`src/rtl/morse_rx_ctrl.sv`:
```
// morse_rx_ctrl: key-line sampler and symbol sequencer for the de decoder.
// Classifies presses, closes letters on a gap, hands letters downstream.
module morse_rx_ctrl #(
  parameter int CNT_W      = 16,
  parameter int MIN_PRESS  = 2,
  parameter int DOT_MAX    = 4,
  parameter int LETTER_GAP = 8,
  parameter int DE_LAT     = 1
) (
  input  logic       clk,
  input  logic       rst,
  input  logic       key_in,
  output logic [3:0] de_morse,
  output logic [2:0] de_num,
  input  logic [4:0] de_out,
  output logic [4:0] char_out,
  output logic       char_valid,
  input  logic       char_ready,
  output logic       err
);

  typedef enum logic [2:0] {
    IDLE,
    PRESS,
    GAP,
    LOOKUP,
    HOLD,
    DRAIN
  } state_t;

  localparam logic [CNT_W-1:0] CNT_MAX = '1;
  localparam logic [CNT_W-1:0] ONE_C   = CNT_W'(1);
  localparam logic [CNT_W-1:0] MIN_C   = CNT_W'(MIN_PRESS);
  localparam logic [CNT_W-1:0] DOT_C   = CNT_W'(DOT_MAX);
  localparam logic [CNT_W-1:0] GAP_C   = CNT_W'(LETTER_GAP);
  localparam logic [CNT_W-1:0] LAT_C   = CNT_W'(DE_LAT);

  state_t           state;
  state_t           state_nx;
  logic             k1;
  logic             key_s;
  logic [CNT_W-1:0] cnt;
  logic [CNT_W-1:0] cnt_nx;
  logic [CNT_W-1:0] cnt_inc;
  logic [3:0]       sym;
  logic [3:0]       sym_nx;
  logic [2:0]       num;
  logic [2:0]       num_nx;
  logic [1:0]       pos;
  logic             err_nx;
  logic             cap;
  logic             in_dec;

  // two-flop synchronizer for the asynchronous key line
  always_ff @(posedge clk or posedge rst) begin
    if (rst) begin
      k1    <= 1'b0;
      key_s <= 1'b0;
    end else begin
      k1    <= key_in;
      key_s <= k1;
    end
  end

  assign cnt_inc = (cnt == CNT_MAX) ? cnt : cnt + ONE_C;

  // state, counter, symbol buffer and output registers
  always_ff @(posedge clk or posedge rst) begin
    if (rst) begin
      state    <= IDLE;
      cnt      <= '0;
      sym      <= '0;
      num      <= '0;
      err      <= 1'b0;
      char_out <= '0;
    end else begin
      state <= state_nx;
      cnt   <= cnt_nx;
      sym   <= sym_nx;
      num   <= num_nx;
      err   <= err_nx;
      if (cap) char_out <= de_out;
    end
  end

  // next-state logic; in GAP the counter holds key-low cycles
  // including the release cycle, so LETTER_GAP lows close a letter
  always_comb begin
    state_nx = state;
    cnt_nx   = cnt;
    sym_nx   = sym;
    num_nx   = num;
    err_nx   = 1'b0;
    cap      = 1'b0;
    pos      = 2'd3 - num[1:0];
    unique case (state)
      IDLE: begin
        cnt_nx = '0;
        if (key_s) begin
          state_nx = PRESS;
          cnt_nx   = ONE_C;
        end
      end
      PRESS: begin
        if (key_s) begin
          cnt_nx = cnt_inc;
        end else if (cnt < MIN_C) begin
          cnt_nx   = ONE_C;
          state_nx = (num == 3'd0) ? IDLE : GAP;
        end else if (num == 3'd4) begin
          err_nx   = 1'b1;
          sym_nx   = '0;
          num_nx   = '0;
          cnt_nx   = '0;
          state_nx = DRAIN;
        end else begin
          sym_nx[pos] = (cnt > DOT_C);
          num_nx      = num + 3'd1;
          cnt_nx      = ONE_C;
          state_nx    = GAP;
        end
      end
      GAP: begin
        if (key_s) begin
          state_nx = PRESS;
          cnt_nx   = ONE_C;
        end else if (cnt_inc >= GAP_C) begin
          state_nx = LOOKUP;
          cnt_nx   = '0;
        end else begin
          cnt_nx = cnt_inc;
        end
      end
      LOOKUP: begin
        if (cnt >= LAT_C) begin
          cap      = 1'b1;
          cnt_nx   = '0;
          state_nx = HOLD;
        end else begin
          cnt_nx = cnt_inc;
        end
      end
      HOLD: begin
        if (char_ready) begin
          sym_nx   = '0;
          num_nx   = '0;
          state_nx = DRAIN;
        end
      end
      DRAIN: begin
        cnt_nx = '0;
        if (!key_s) state_nx = IDLE;
      end
      default: begin
        state_nx = IDLE;
      end
    endcase
  end

  assign in_dec     = (state == LOOKUP) || (state == HOLD);
  assign de_morse   = in_dec ? sym : 4'd0;
  assign de_num     = in_dec ? num : 3'd0;
  assign char_valid = (state == HOLD);

endmodule

```
`config.mk`:
```
export PLATFORM = asap7
export DESIGN_NAME = morse_rx_ctrl
export DESIGN_NICKNAME = d
export VERILOG_FILES = /design/src/rtl/morse_rx_ctrl.sv
export SDC_FILE = /design/constraint.sdc
export NUM_CORES = 1
export LEC_CHECK = 0
export BUFFER_PORTS_ARGS = -buffer_cell BUFx4_ASAP7_75t_R
export CORE_ASPECT_RATIO = 1.75
export CORE_UTILIZATION = 40
export CORNER = TC
export DETAILED_ROUTE_END_ITERATION = 7
export GPL_TIMING_DRIVEN = 1
export PLACE_DENSITY = 0.62
export SETUP_SLACK_MARGIN = 15.0
export SYNTH_ARGS = -nofsm -noshare
export SYNTH_HDL_FRONTEND = slang
export SYNTH_SLANG_ARGS = --single-unit
export TNS_END_PERCENT = 30
```
`constraint.sdc`:
```
# times in ps, capacitances in fF
create_clock -name clk -period 420 [get_ports clk]
set_input_delay 42 -clock clk [delete_from_list [all_inputs] [get_ports clk]]
set_output_delay 42 -clock clk [all_outputs]
set_load 1 [all_outputs]
```
==> results of run 1 <==
==> stage by stage <==
stage	hold slack (ps)	total power [W]	area (sq um)	setup slack, ps
2_1_floorplan	31.6	0.000325	37.3	42.6
3_3_place_gp	48.3	0.000365	42.3	24.9
3_5_place_dp	47.9	0.000365	42.3	19.8
4_1_cts	10.1	0.000425	43.1	16.9
5_1_grt	8.27	0.000441	43.2	15.3
6_report	11.8	0.000423	43.2	22.7
==> cell families after synthesis <==
logic type,count (synthesis)
compound gates,76
xor+xnor,5
buf+inv,50
flops,34
other cells,1
simple gates,103
==> worst max-delay path: stages, from the launching register on <==
cell,delay [ps]
DFFASRHQNx1,85
OR4x2,66
NOR2x1,35
AO21x1,34
XNOR2x2,30
AND5x2,58
NOR3x2,39
OAI22x1,25
==> per-layer routing <==
layer	track usage	up-vias
M7	0	-
M6	0	0
M5	0.0220	0
M4	0.0127	12
M3	0.182	128
M2	0.133	1573
M1	-	1054
==> layout by cell type, fill, tap and decap left out, drive strengths merged, types with 6 or more instances in the layout <==
| master | Yosys | layout |
|---|---|---|
| BUF | 16 | 46 |
| INV | 34 | 34 |
| DFFASRHQN | 34 | 34 |
| TIEHI | 1 | 34 |
| AO21 | 18 | 18 |
| NOR2 | 17 | 17 |
| AND2 | 14 | 14 |
| OR3 | 13 | 13 |
| NAND2 | 11 | 11 |
| OAI21 | 11 | 11 |
| AND3 | 11 | 11 |
| OA21 | 10 | 10 |
| OR4 | 10 | 10 |
| AND4 | 8 | 8 |
| OA211 | 7 | 7 |
| AO32 | 7 | 7 |
| AOI21 | 6 | 6 |
==> layout make-up <==
class | instances | area share
multi-input cells | 184 | 0.466
repair buffers | 40 | 0.0881
tie cells | 34 | 0.0344
clock buffers | 6 | 0.0159
well taps | 92 | 0.0621
flip-flops and latches | 34 | 0.299
inverters | 34 | 0.0344
==> state kept, by name, summed over array words and instances (netlist names) <==
register  cells
key_s         1
sym           4
err           1
char_out      5
k1            1
num           3
cnt          16
state         3
==> power by group through the flow <==
stage               sequential, W   clock, W  combinational [W]
CTS                      0.000126  0.0000608           0.000238
global route             0.000128  0.0000637           0.000250
detailed placement       0.000127          0           0.000237
floorplan                0.000114          0           0.000210
global placement         0.000128          0           0.000237
finish                   0.000125  0.0000597           0.000238
==> worst max-delay path by stage <==
stage	endpoint	slack, ps	cells after the start
4_1_cts	cnt[14]	17	8
5_1_grt	cnt[14]	15	8
6_report	cnt[14]	23	7
2_1_floorplan	cnt[12]	43	9
3_5_place_dp	cnt[2]	20	8
3_3_place_gp	cnt[14]	25	8
==> repair_timing <==
item / in CTS / in global routing
hold buffers: 1 / 0
gates resized for setup: 0 / 3
setup endpoints to repair: 0 / 8
hold endpoints to repair: 1 / 0
==> metrics.md, run 1 <==
| Metric | Value |
|---|---|
| Hold Path Class | `input port to flip-flop` |
| Reg2reg start | `cnt[8]` |
| Share of power burned in registers | `0.297` |
| Unrepaired setup endpoints after global routing | `no` |
| DRT antenna net count | `0` |
| Setup Buffers After CTS | `0` |
| All-Layer GR Usage | `0.0735` |
| Post-synth ARST share | `1.00` |
| Area delta synth->final | `20.4%` |
| Share of cells above drive strength 1 | `0.304` |
| DR iter-0 viols | `49` |
| Largest family of logic cells by synthesized area | `simple AND/OR/NAND/NOR gates` |
| Post-DP HPWL | `593 um` |
| Clk slew on worst S/H paths | `21 ps` |
| CP Class | `flip-flop to flip-flop` |
| Cell taking the most area after synthesis | `DFFASRHQNx1` |
| Antenna cells | `0` |
| Adder-Cell Fraction of Synth Area | `0` |
| Final wirelength | `771 um` |
| FP Rows | `46` |
| Setup Viol. Count Final | `0` |
| TNS Setup | `0 ps` |
| First-pass GRT wire length | `1.25 mm` |
| Via count | `2767` |
| # Max-Cap Violations | `0` |
| Relative slew slack | `0.598` |
| Final Util | `0.488` |
| Wirelength per Cell | `1.82 um` |
| M2 WL | `between 200 and 300 um` |
| Die Area | `133 sq um` |
| Final period demand of the worst path | `397 ps` |
| Fmax | `about 2500 MHz` |
| Critical Path Source | `cnt[8]` |
| Post-Synthesis Cells | `269` |
| DR DRC count | `0` |
| Multi-input logic area | `between 20 and 25 sq um` |
| Pwr dens | `9790 nW/um^2` |
| Reg2reg end | `cnt[14]` |
| Initial Utilization | `0.405` |
| Power Internal | `around 0.00024 W` |
| Clock power share | `0.141` |
| Slew @ Worst Pin | `129 ps` |
| Top Ports | `23` |
| Critical path data arrival time | `about 430 ps` |
| Core area | `88.5 sq um` |
| Sequential share of the synthesized area | `0.359` |
| Placed cells | `about 420` |
| Simple-gate share of the synthesized area | `0.289` |
| CP required | `about 450 ps` |
| Reg2Reg Depth | `7` |
| Syn avg cell area | `0.133 sq um` |
| GPL Wtd Cong | `0.540` |
| Post-synthesis xor/xnor area fraction | `0.0224` |
| # clock sinks | `34` |
| Run status | `completed` |
| Number of buffers added on ports | `22` |
| Worst Skew | `between 3 and 4 ps` |
| CTS Buf Count | `5` |
| Final Slew Violations | `0` |
| Top_reg_cell synth | `DFFASRHQNx1` |
| Peak VDD IR | `1.95 mV` |
| Vias in the first global route | `2572` |
| Max Used Layer | `M5` |
| Post-synthesis compound-gate area fraction | `0.248` |
| Chip Height | `14.5 um` |
| Seq. cell area | `12.9 sq um` |
| Switching part of the total | `0.438` |
| Post-synth cell types | `35` |
| Post-synthesis cell area | `35.9 sq um` |
| Post-synth top cells | `DFFASRHQNx1 (34), INVx1 (34), AO21x1 (18)` |
| TritonCTS clock tree | `done` |
| Leakage | `33.4 nW` |
| H-Tree Level Count | `2` |
| CTS Buffer Depth | `2` |
| Clock Root Buffer | `BUFx4` |
| Fin crit share | `0.946` |
| Psw | `0.000185 W` |
| CP max FO | `9` |
| Nets | `342` |
| Worst skew pair latency | `between 50 and 60 ps` |
| Post-synth top area share | `0.359` |
| FF-to-FF setup slack | `23 ps` |
| Filler instances | `493` |
| Number of vias per cell | `6.53` |
| Crit start category | `flip-flop` |
| Yosys warning total | `1` |
| Die X-Extent | `9.16 um` |
| Routed wl M3 | `468 um` |
| Final Hold Viols | `0` |
| Crit end category | `flip-flop` |
| #FFs+latches synth | `34` |
| Largest net degree at the start of global routing | `35` |
| Combinational share of power | `0.562` |
| WHS Endpoint | `k1` |
| Grt total ovfl | `0` |
| Area contributors post-synth | `DFFASRHQNx1 (36%), AO21x1 (4.4%), INVx1 (4.1%)` |
| Routed wl M4 | `roughly 36 um` |
| Finished Layout Cells | `424` |
| Worst hold path depth | `2` |
| First-pass DRT Iterations | `4` |
| Hold Path Origin | `key_in` |
No activity file was read; power rests on OpenSTA's default activity.
==> run 2, diff against run 1 <==
- BUFFER_PORTS_ARGS: -buffer_cell BUFx4_ASAP7_75t_R -> not set
- CORE_UTILIZATION: 40 -> 55
- DONT_BUFFER_PORTS: not set -> 1
- PLACE_DENSITY: 0.62 -> 0.76
==> run 2 against run 1 <==
Compared with the run above:
- count of clock-buffer cells in the layout is 2 higher
- core utilization up 17 points
- worst setup slack improved by 5.8 ps
- sequential share of layout area is 1.1 points higher
- total power fell by 3.7%
- clock power rose by 6.4%
- die area shrank 23%
- cell count down 5.0%
- critical endpoint is now state[2]
- first-iteration DRC count down 27%
- critical path type unchanged
- sequential power is essentially flat
- largest cell class unchanged
- register-to-register slack gained 6 ps
==> metrics.md, run 2 (same netlist as run 1, synthesis figures left out) <==
| Metric | Value |
|---|---|
| Cell depth of the worst setup path | `9 (+2)` |
| Hold Path Class | `input port to flip-flop` |
| Antenna cells | `0 (unchanged)` |
| CP max-delay cell | `DFFASRHQNx1` |
| Number of vias per cell | `6.76 (+3.6%)` |
| Most frequent cells in the layout | `INVx1 (34), DFFASRHQNx1 (34), TIEHIx1 (34), BUFx3 (22), AO21x1 (18)` |
| Clock Root Buffer | `BUFx2` |
| Share of cells above drive strength 1 | `0.283 (-0.0211)` |
| Initial Utilization | `0.563 (+0.158)` |
| Fmax | `2550 MHz (+1.5%)` |
| Chip Height | `12.7 um (-13%)` |
| Clock power share | `0.156 (+0.015)` |
| Switching part of the total | `0.452 (+0.0141)` |
| Final Slew Violations | `0 (unchanged)` |
| All-Layer GR Usage | `0.0920 (+0.0185)` |
| Largest register FFs | `16 (unchanged)` |
| Clk slew on worst S/H paths | `34 ps (+13 ps)` |
| Setup Viol. Count Final | `0 (unchanged)` |
| First-pass DRT Iterations | `4 (unchanged)` |
| Final period demand of the worst path | `391 ps (-5.79 ps)` |
| Wirelength per Cell | `1.87 um (+2.8%)` |
| TritonCTS clock tree | `done` |
| Reg2reg start | `cnt[4]` |
| DRT antenna net count | `0 (unchanged)` |
| # clock sinks | `34 (unchanged)` |
| Final wirelength | `753 um (-2.3%)` |
| WHS Endpoint | `char_out[3]` |
| DR DRC count | `0 (unchanged)` |
| Post-place setup slack | `21.6 ps (+1.82 ps)` |
| CP required | `453 ps (about the same)` |
| TNS Setup | `0 ps (unchanged)` |
| Setup Buffers After CTS | `0 (unchanged)` |
| Die Area | `103 sq um (-23%)` |
| CP Class | `flip-flop to flip-flop` |
| Worst hold path depth | `2 (unchanged)` |
| CP max FO | `7 (-2)` |
| Top Ports | `23 (unchanged)` |
| Number of buffers added on ports | `0 (-100%)` |
| Tot Pwr | `0.000407 W (-3.7%)` |
| # Max-Cap Violations | `0 (unchanged)` |
| Relative slew slack | `0.641 (+0.0431)` |
| Power Internal | `0.000223 W (-6.1%)` |
| Worst skew pair latency | `53 ps (-2 ps)` |
| Run status | `completed` |
| Post-DP HPWL | `576 um (-2.8%)` |
| Crit end category | `flip-flop` |
| Unrepaired setup endpoints after global routing | `no` |
| Largest registers | `cnt: 16 flops, char_out: 5 flops, sym: 4 flops` |
| CTS Buf Count | `5 (unchanged)` |
| Via count | `2725 (-1.5%)` |
| FP Rows | `39 (-15%)` |
| Core area | `63.7 sq um (-28%)` |
| CTS Buffer Depth | `2 (unchanged)` |
| GPL Wtd Cong | `0.584 (+8.1%)` |
| CP Cell Sequence | `OR5x1 > BUFx3 > OA21x2 > AO21x1 > OA211x2 > AND5x2 > BUFx3 > OA31x2 > AOI21x1` |
| Slew @ Worst Pin | `115 ps (-13.8 ps)` |
| Hold Path Origin | `de_out[3]` |
| Critical path buffers and inverters | `2 (+2)` |
| Final Util | `0.654 (+0.166)` |
| Leakage | `31.5 nW (-5.7%)` |
| Worst setup margin | `28.5 ps (+5.79 ps)` |
| Area delta synth->final | `16.1%` |
| Reg2Reg Depth | `9 (+2)` |
| Top reg by flops | `cnt` |
| Combinational share of power | `0.535 (-0.027)` |
| H-Tree Level Count | `2 (unchanged)` |
| Grt total ovfl | `0 (unchanged)` |
| Pwr dens | `9780 nW/um^2 (-0.14%)` |
| Largest net degree at the start of global routing | `35 (unchanged)` |
| Share of power burned in registers | `0.309 (+0.012)` |
| Critical path data arrival time | `425 ps (-6 ps)` |
| DR iter-0 viols | `36 (-27%)` |
| Fin crit share | `0.932 (-0.0138)` |
| Vias in the first global route | `2558 (-0.54%)` |
| Reg2reg end | `state[2]` |
| Die X-Extent | `8.10 um (-12%)` |
| Peak VDD IR | `2.86 mV (+47%)` |
| Worst Skew | `6.29 ps (+2.76 ps)` |
| Final Hold Viols | `0 (unchanged)` |
| Crit start category | `flip-flop` |
| First-pass GRT wire length | `1.20 mm (-3.7%)` |
| FF-to-FF setup slack | `29 ps (+6 ps)` |
| Nets | `333 (-2.6%)` |
| Psw | `0.000184 W (-0.57%)` |
| CP dominant cell by count | `BUFx3` |
| Family with the most delay on the worst path | `compound AO/OA/AOI/OAI gates` |
| Worst path max stage delay | `78 ps (-6 ps)` |
-- run 2: worst max path at each step --
stage,startpoint,endpoint,slack (ps)
global placement,cnt[2],cnt[12],23
global route,cnt[4],state[1],21
finish,cnt[4],state[2],29
floorplan,cnt[2],cnt[12],43
CTS,cnt[3],cnt[2],18
detailed placement,cnt[2],cnt[12],22
-- run 2: per-stage QoR --
stage	std cells	hold slack (ps)	cell area [sq um]
floorplan	302	31.6	37.3
global placement	386	31.7	40.1
detailed placement	386	31.7	40.1
CTS	402	2.70	41.5
global route	403	2.73	41.6
finish	403	9.44	41.6
-- run 2: metal layers --
layer | wire (um) | share of wire | global-route usage | vias up
M7 | 0 | 0 | 0 | -
M6 | 0 | 0 | 0 | 0
M5 | 22 | 0.029 | 0.0314 | 0
M4 | 39 | 0.052 | 0.0200 | 22
M3 | 461 | 0.61 | 0.233 | 130
M2 | 229 | 0.30 | 0.155 | 1535
M1 | - | - | - | 1038
-- run 2: cell type report --
type | instances | area, sq um
clock buffer | 8 | 0.816
fill | 371 | 22.0
inverter | 34 | 1.49
multi-input combinational | 184 | 20.1
sequential | 34 | 12.9
tap | 78 | 2.27
tie | 34 | 1.49
timing repair buffer | 31 | 2.58
-- run 2: power by group through the flow --
stage	clock [W]	combinational [W]	sequential (W)
floorplan	0	0.000210	0.000114
global placement	0	0.000213	0.000128
detailed placement	0	0.000215	0.000128
CTS	0.0000646	0.000217	0.000126
global route	0.0000680	0.000228	0.000128
finish	0.0000635	0.000218	0.000126
-- run 2: what timing repair did --
item	CTS	global route
hold buffers	8	1
setup endpoints to repair	0	8
resized for setup	0	1
endpoints found under the hold margin	6	6
==> run 3, diff against run 2 <==
- CORE_ASPECT_RATIO: 1.75 -> 1.4
==> run 3 against run 2 <==
Compared with the run above:
- cell count is 3.0% lower
- clock skew down 1.2 ps
- die area fell by 0.80%
- routed wire length is 4.5% lower
- sequential share of layout area grew 0.42 points
- highest routed layer unchanged
- critical path type unchanged
- clock power grew 0.8%
- core utilization down 0.97 points
- combinational power hardly changed
- hold slack worse by 7.3 ps
==> metrics.md, run 3 (same netlist as run 1, synthesis figures left out) <==
| Metric | Value |
|---|---|
| Run status | `completed` |
| FP Rows | `35 (-10%)` |
| Clock Root Buffer | `BUFx2` |
| Initial Utilization | `0.562 (-0.000909)` |
| Largest register FFs | `16 (unchanged)` |
| Worst path max stage delay | `84 ps (+5 ps)` |
| Area delta synth->final | `14.6%` |
| Relative slew slack | `0.666 (+0.0245)` |
| H-Tree Level Count | `2 (unchanged)` |
| DR iter-0 viols | `50 (+39%)` |
| Power Internal | `0.000222 W (-0.34%)` |
| Crit end category | `flip-flop` |
| Crit start category | `flip-flop` |
| Number of buffers added on ports | `0 (unchanged)` |
| Hold WS | `2.12 ps (-7.32 ps)` |
| # Max-Cap Violations | `0 (unchanged)` |
| First-pass GRT wire length | `1.17 mm (-2.9%)` |
| Slew @ Worst Pin | `107 ps (-7.85 ps)` |
| Pwr dens | `9860 nW/um^2 (+0.83%)` |
| Nets | `329 (-1.2%)` |
| Most frequent cells in the layout | `INVx1 (34), DFFASRHQNx1 (34), TIEHIx1 (34), BUFx3 (19), AO21x1 (18)` |
| CP required | `451 ps (-2 ps)` |
| Top Ports | `23 (unchanged)` |
| Final wirelength | `719 um (-4.5%)` |
| Worst skew pair latency | `52 ps (about the same)` |
| Post-DP HPWL | `543 um (-5.8%)` |
| Number of vias per cell | `7.02 (+3.8%)` |
| Unrepaired setup endpoints after global routing | `no` |
| Hold Path Class | `input port to async pin` |
| Leakage | `30.9 nW (-1.9%)` |
| Via count | `2745 (+0.73%)` |
| Psw | `0.000183 W (-0.72%)` |
| GPL Wtd Cong | `0.591 (+1.1%)` |
| First-pass DRT Iterations | `2 (-2)` |
| Switching part of the total | `0.451 (-0.000943)` |
| Clock power share | `0.158 (+0.002)` |
| Setup Viol. Count Final | `0 (unchanged)` |
| DRT antenna net count | `0 (unchanged)` |
| All-Layer GR Usage | `0.0882 (-0.00383)` |
| Final Hold Viols | `0 (unchanged)` |
| Share of power burned in registers | `0.308 (about the same)` |
| Share of cells above drive strength 1 | `0.277 (-0.00582)` |
| Largest net degree at the start of global routing | `35 (unchanged)` |
| Worst Skew | `5.10 ps (-1.19 ps)` |
| Fin crit share | `0.945 (+0.0131)` |
| Combinational share of power | `0.534 (about the same)` |
| Chip Height | `11.6 um (-8.9%)` |
| CP Class | `flip-flop to flip-flop` |
| CTS Buf Count | `5 (unchanged)` |
| Die Area | `102 sq um (-0.80%)` |
| CP max FO | `9 (+2)` |
| Peak VDD IR | `2.08 mV (-27%)` |
| Die X-Extent | `8.82 um (+8.9%)` |
| Final Slew Violations | `0 (unchanged)` |
| Critical path data arrival time | `428 ps (+3 ps)` |
| Final Util | `0.644 (-0.00973)` |
| DR DRC count | `0 (unchanged)` |
| CP max-delay cell | `DFFASRHQNx1` |
| Fmax | `2520 MHz (-1.4%)` |
| Clk slew on worst S/H paths | `32 ps (-2 ps)` |
| Grt total ovfl | `0 (unchanged)` |
| Top reg by flops | `cnt` |
| Final period demand of the worst path | `397 ps (+5.51 ps)` |
| Wirelength per Cell | `1.84 um (-1.6%)` |
| Largest registers | `cnt: 16 flops, char_out: 5 flops, sym: 4 flops` |
| CP Cell Sequence | `OR4x1 > NOR2x1 > AO21x1 > XNOR2x2 > AND5x2 > NOR3x2 > OAI22x1` |
| # clock sinks | `34 (unchanged)` |
| Tot Pwr | `0.000405 W (-0.51%)` |
| Vias in the first global route | `2538 (-0.78%)` |
| TritonCTS clock tree | `done` |
| TNS Setup | `0 ps (unchanged)` |
| Antenna cells | `0 (unchanged)` |
| Core area | `63.8 sq um (+0.16%)` |
| CTS Buffer Depth | `2 (unchanged)` |
==> run 3: cell count changes in the layout (fill, tap and decap cells not counted), sizes merged <==
cell,previous run,this run
BUF,39,35
==> run 3: path summary, 6_finish.rpt <==
check	from	endpoint	slack [ps]	cells past startpoint
hold reg to reg	k1	key_s	46	1
setup / recovery	cnt[13]	cnt[14]	23	7
setup reg to reg	cnt[13]	cnt[14]	23	7
hold / removal	rst	cnt[0]	2	2
min in group clk	de_out[1]	char_out[1]	7	2
max in group asynchronous	rst	cnt[11]	385	2
==> run 3: worst max-delay path: cells and delay by family (launching register included) <==
kind	cells	cell delay, ps
DFF	1	84
AOI/OAI and AO/OA	2	56
xor gates and xnor gates	1	30
and+or+nand+nor	4	201
==> run 3: stage by stage <==
step	std cells	area, sq um	worst slack [ps]
6_report	391	41.1	23.0
5_1_grt	391	41.1	16.4
2_1_floorplan	302	37.3	42.6
3_5_place_dp	372	39.4	27.8
3_3_place_gp	372	39.4	30.1
4_1_cts	387	40.7	20.5
==> run 3: final cells by class <==
cell class / count / area (sq um)
Fill cell: 370 / 22.7
Timing Repair Buffer: 27 / 2.25
Multi-Input combinational cell: 184 / 20.1
Tap cell: 70 / 2.04
Sequential cell: 34 / 12.9
Inverter: 34 / 1.49
Tie cell: 34 / 1.49
Clock buffer: 8 / 0.816
==> run 3: power groups by stage <==
stage               Clock [W]  Combinational [W]  Sequential [W]
floorplan                   0           0.000210        0.000114
global placement            0           0.000212        0.000127
detailed placement          0           0.000214        0.000127
CTS                 0.0000649           0.000216        0.000125
global route        0.0000682           0.000225        0.000126
finish              0.0000640           0.000217        0.000125
==> run 3: what timing repair did <==
action	in CTS	in global routing
setup buffers	0	3
endpoints found under the setup margin	0	5
hold buffers	7	1
gates resized for setup	0	2
hold endpoints to repair	6	1
==> run 3: layer usage <==
| metal | vias up | track usage | part of all wire | wire, um |
|---|---|---|---|---|
| M7 | - | 0 | 0 | 0 |
| M6 | 0 | 0 | 0 | 0 |
| M5 | 0 | 0.0255 | 0.033 | 24 |
| M4 | 26 | 0.0195 | 0.076 | 55 |
| M3 | 150 | 0.209 | 0.57 | 409 |
| M2 | 1540 | 0.169 | 0.32 | 229 |
| M1 | 1029 | - | - | - |
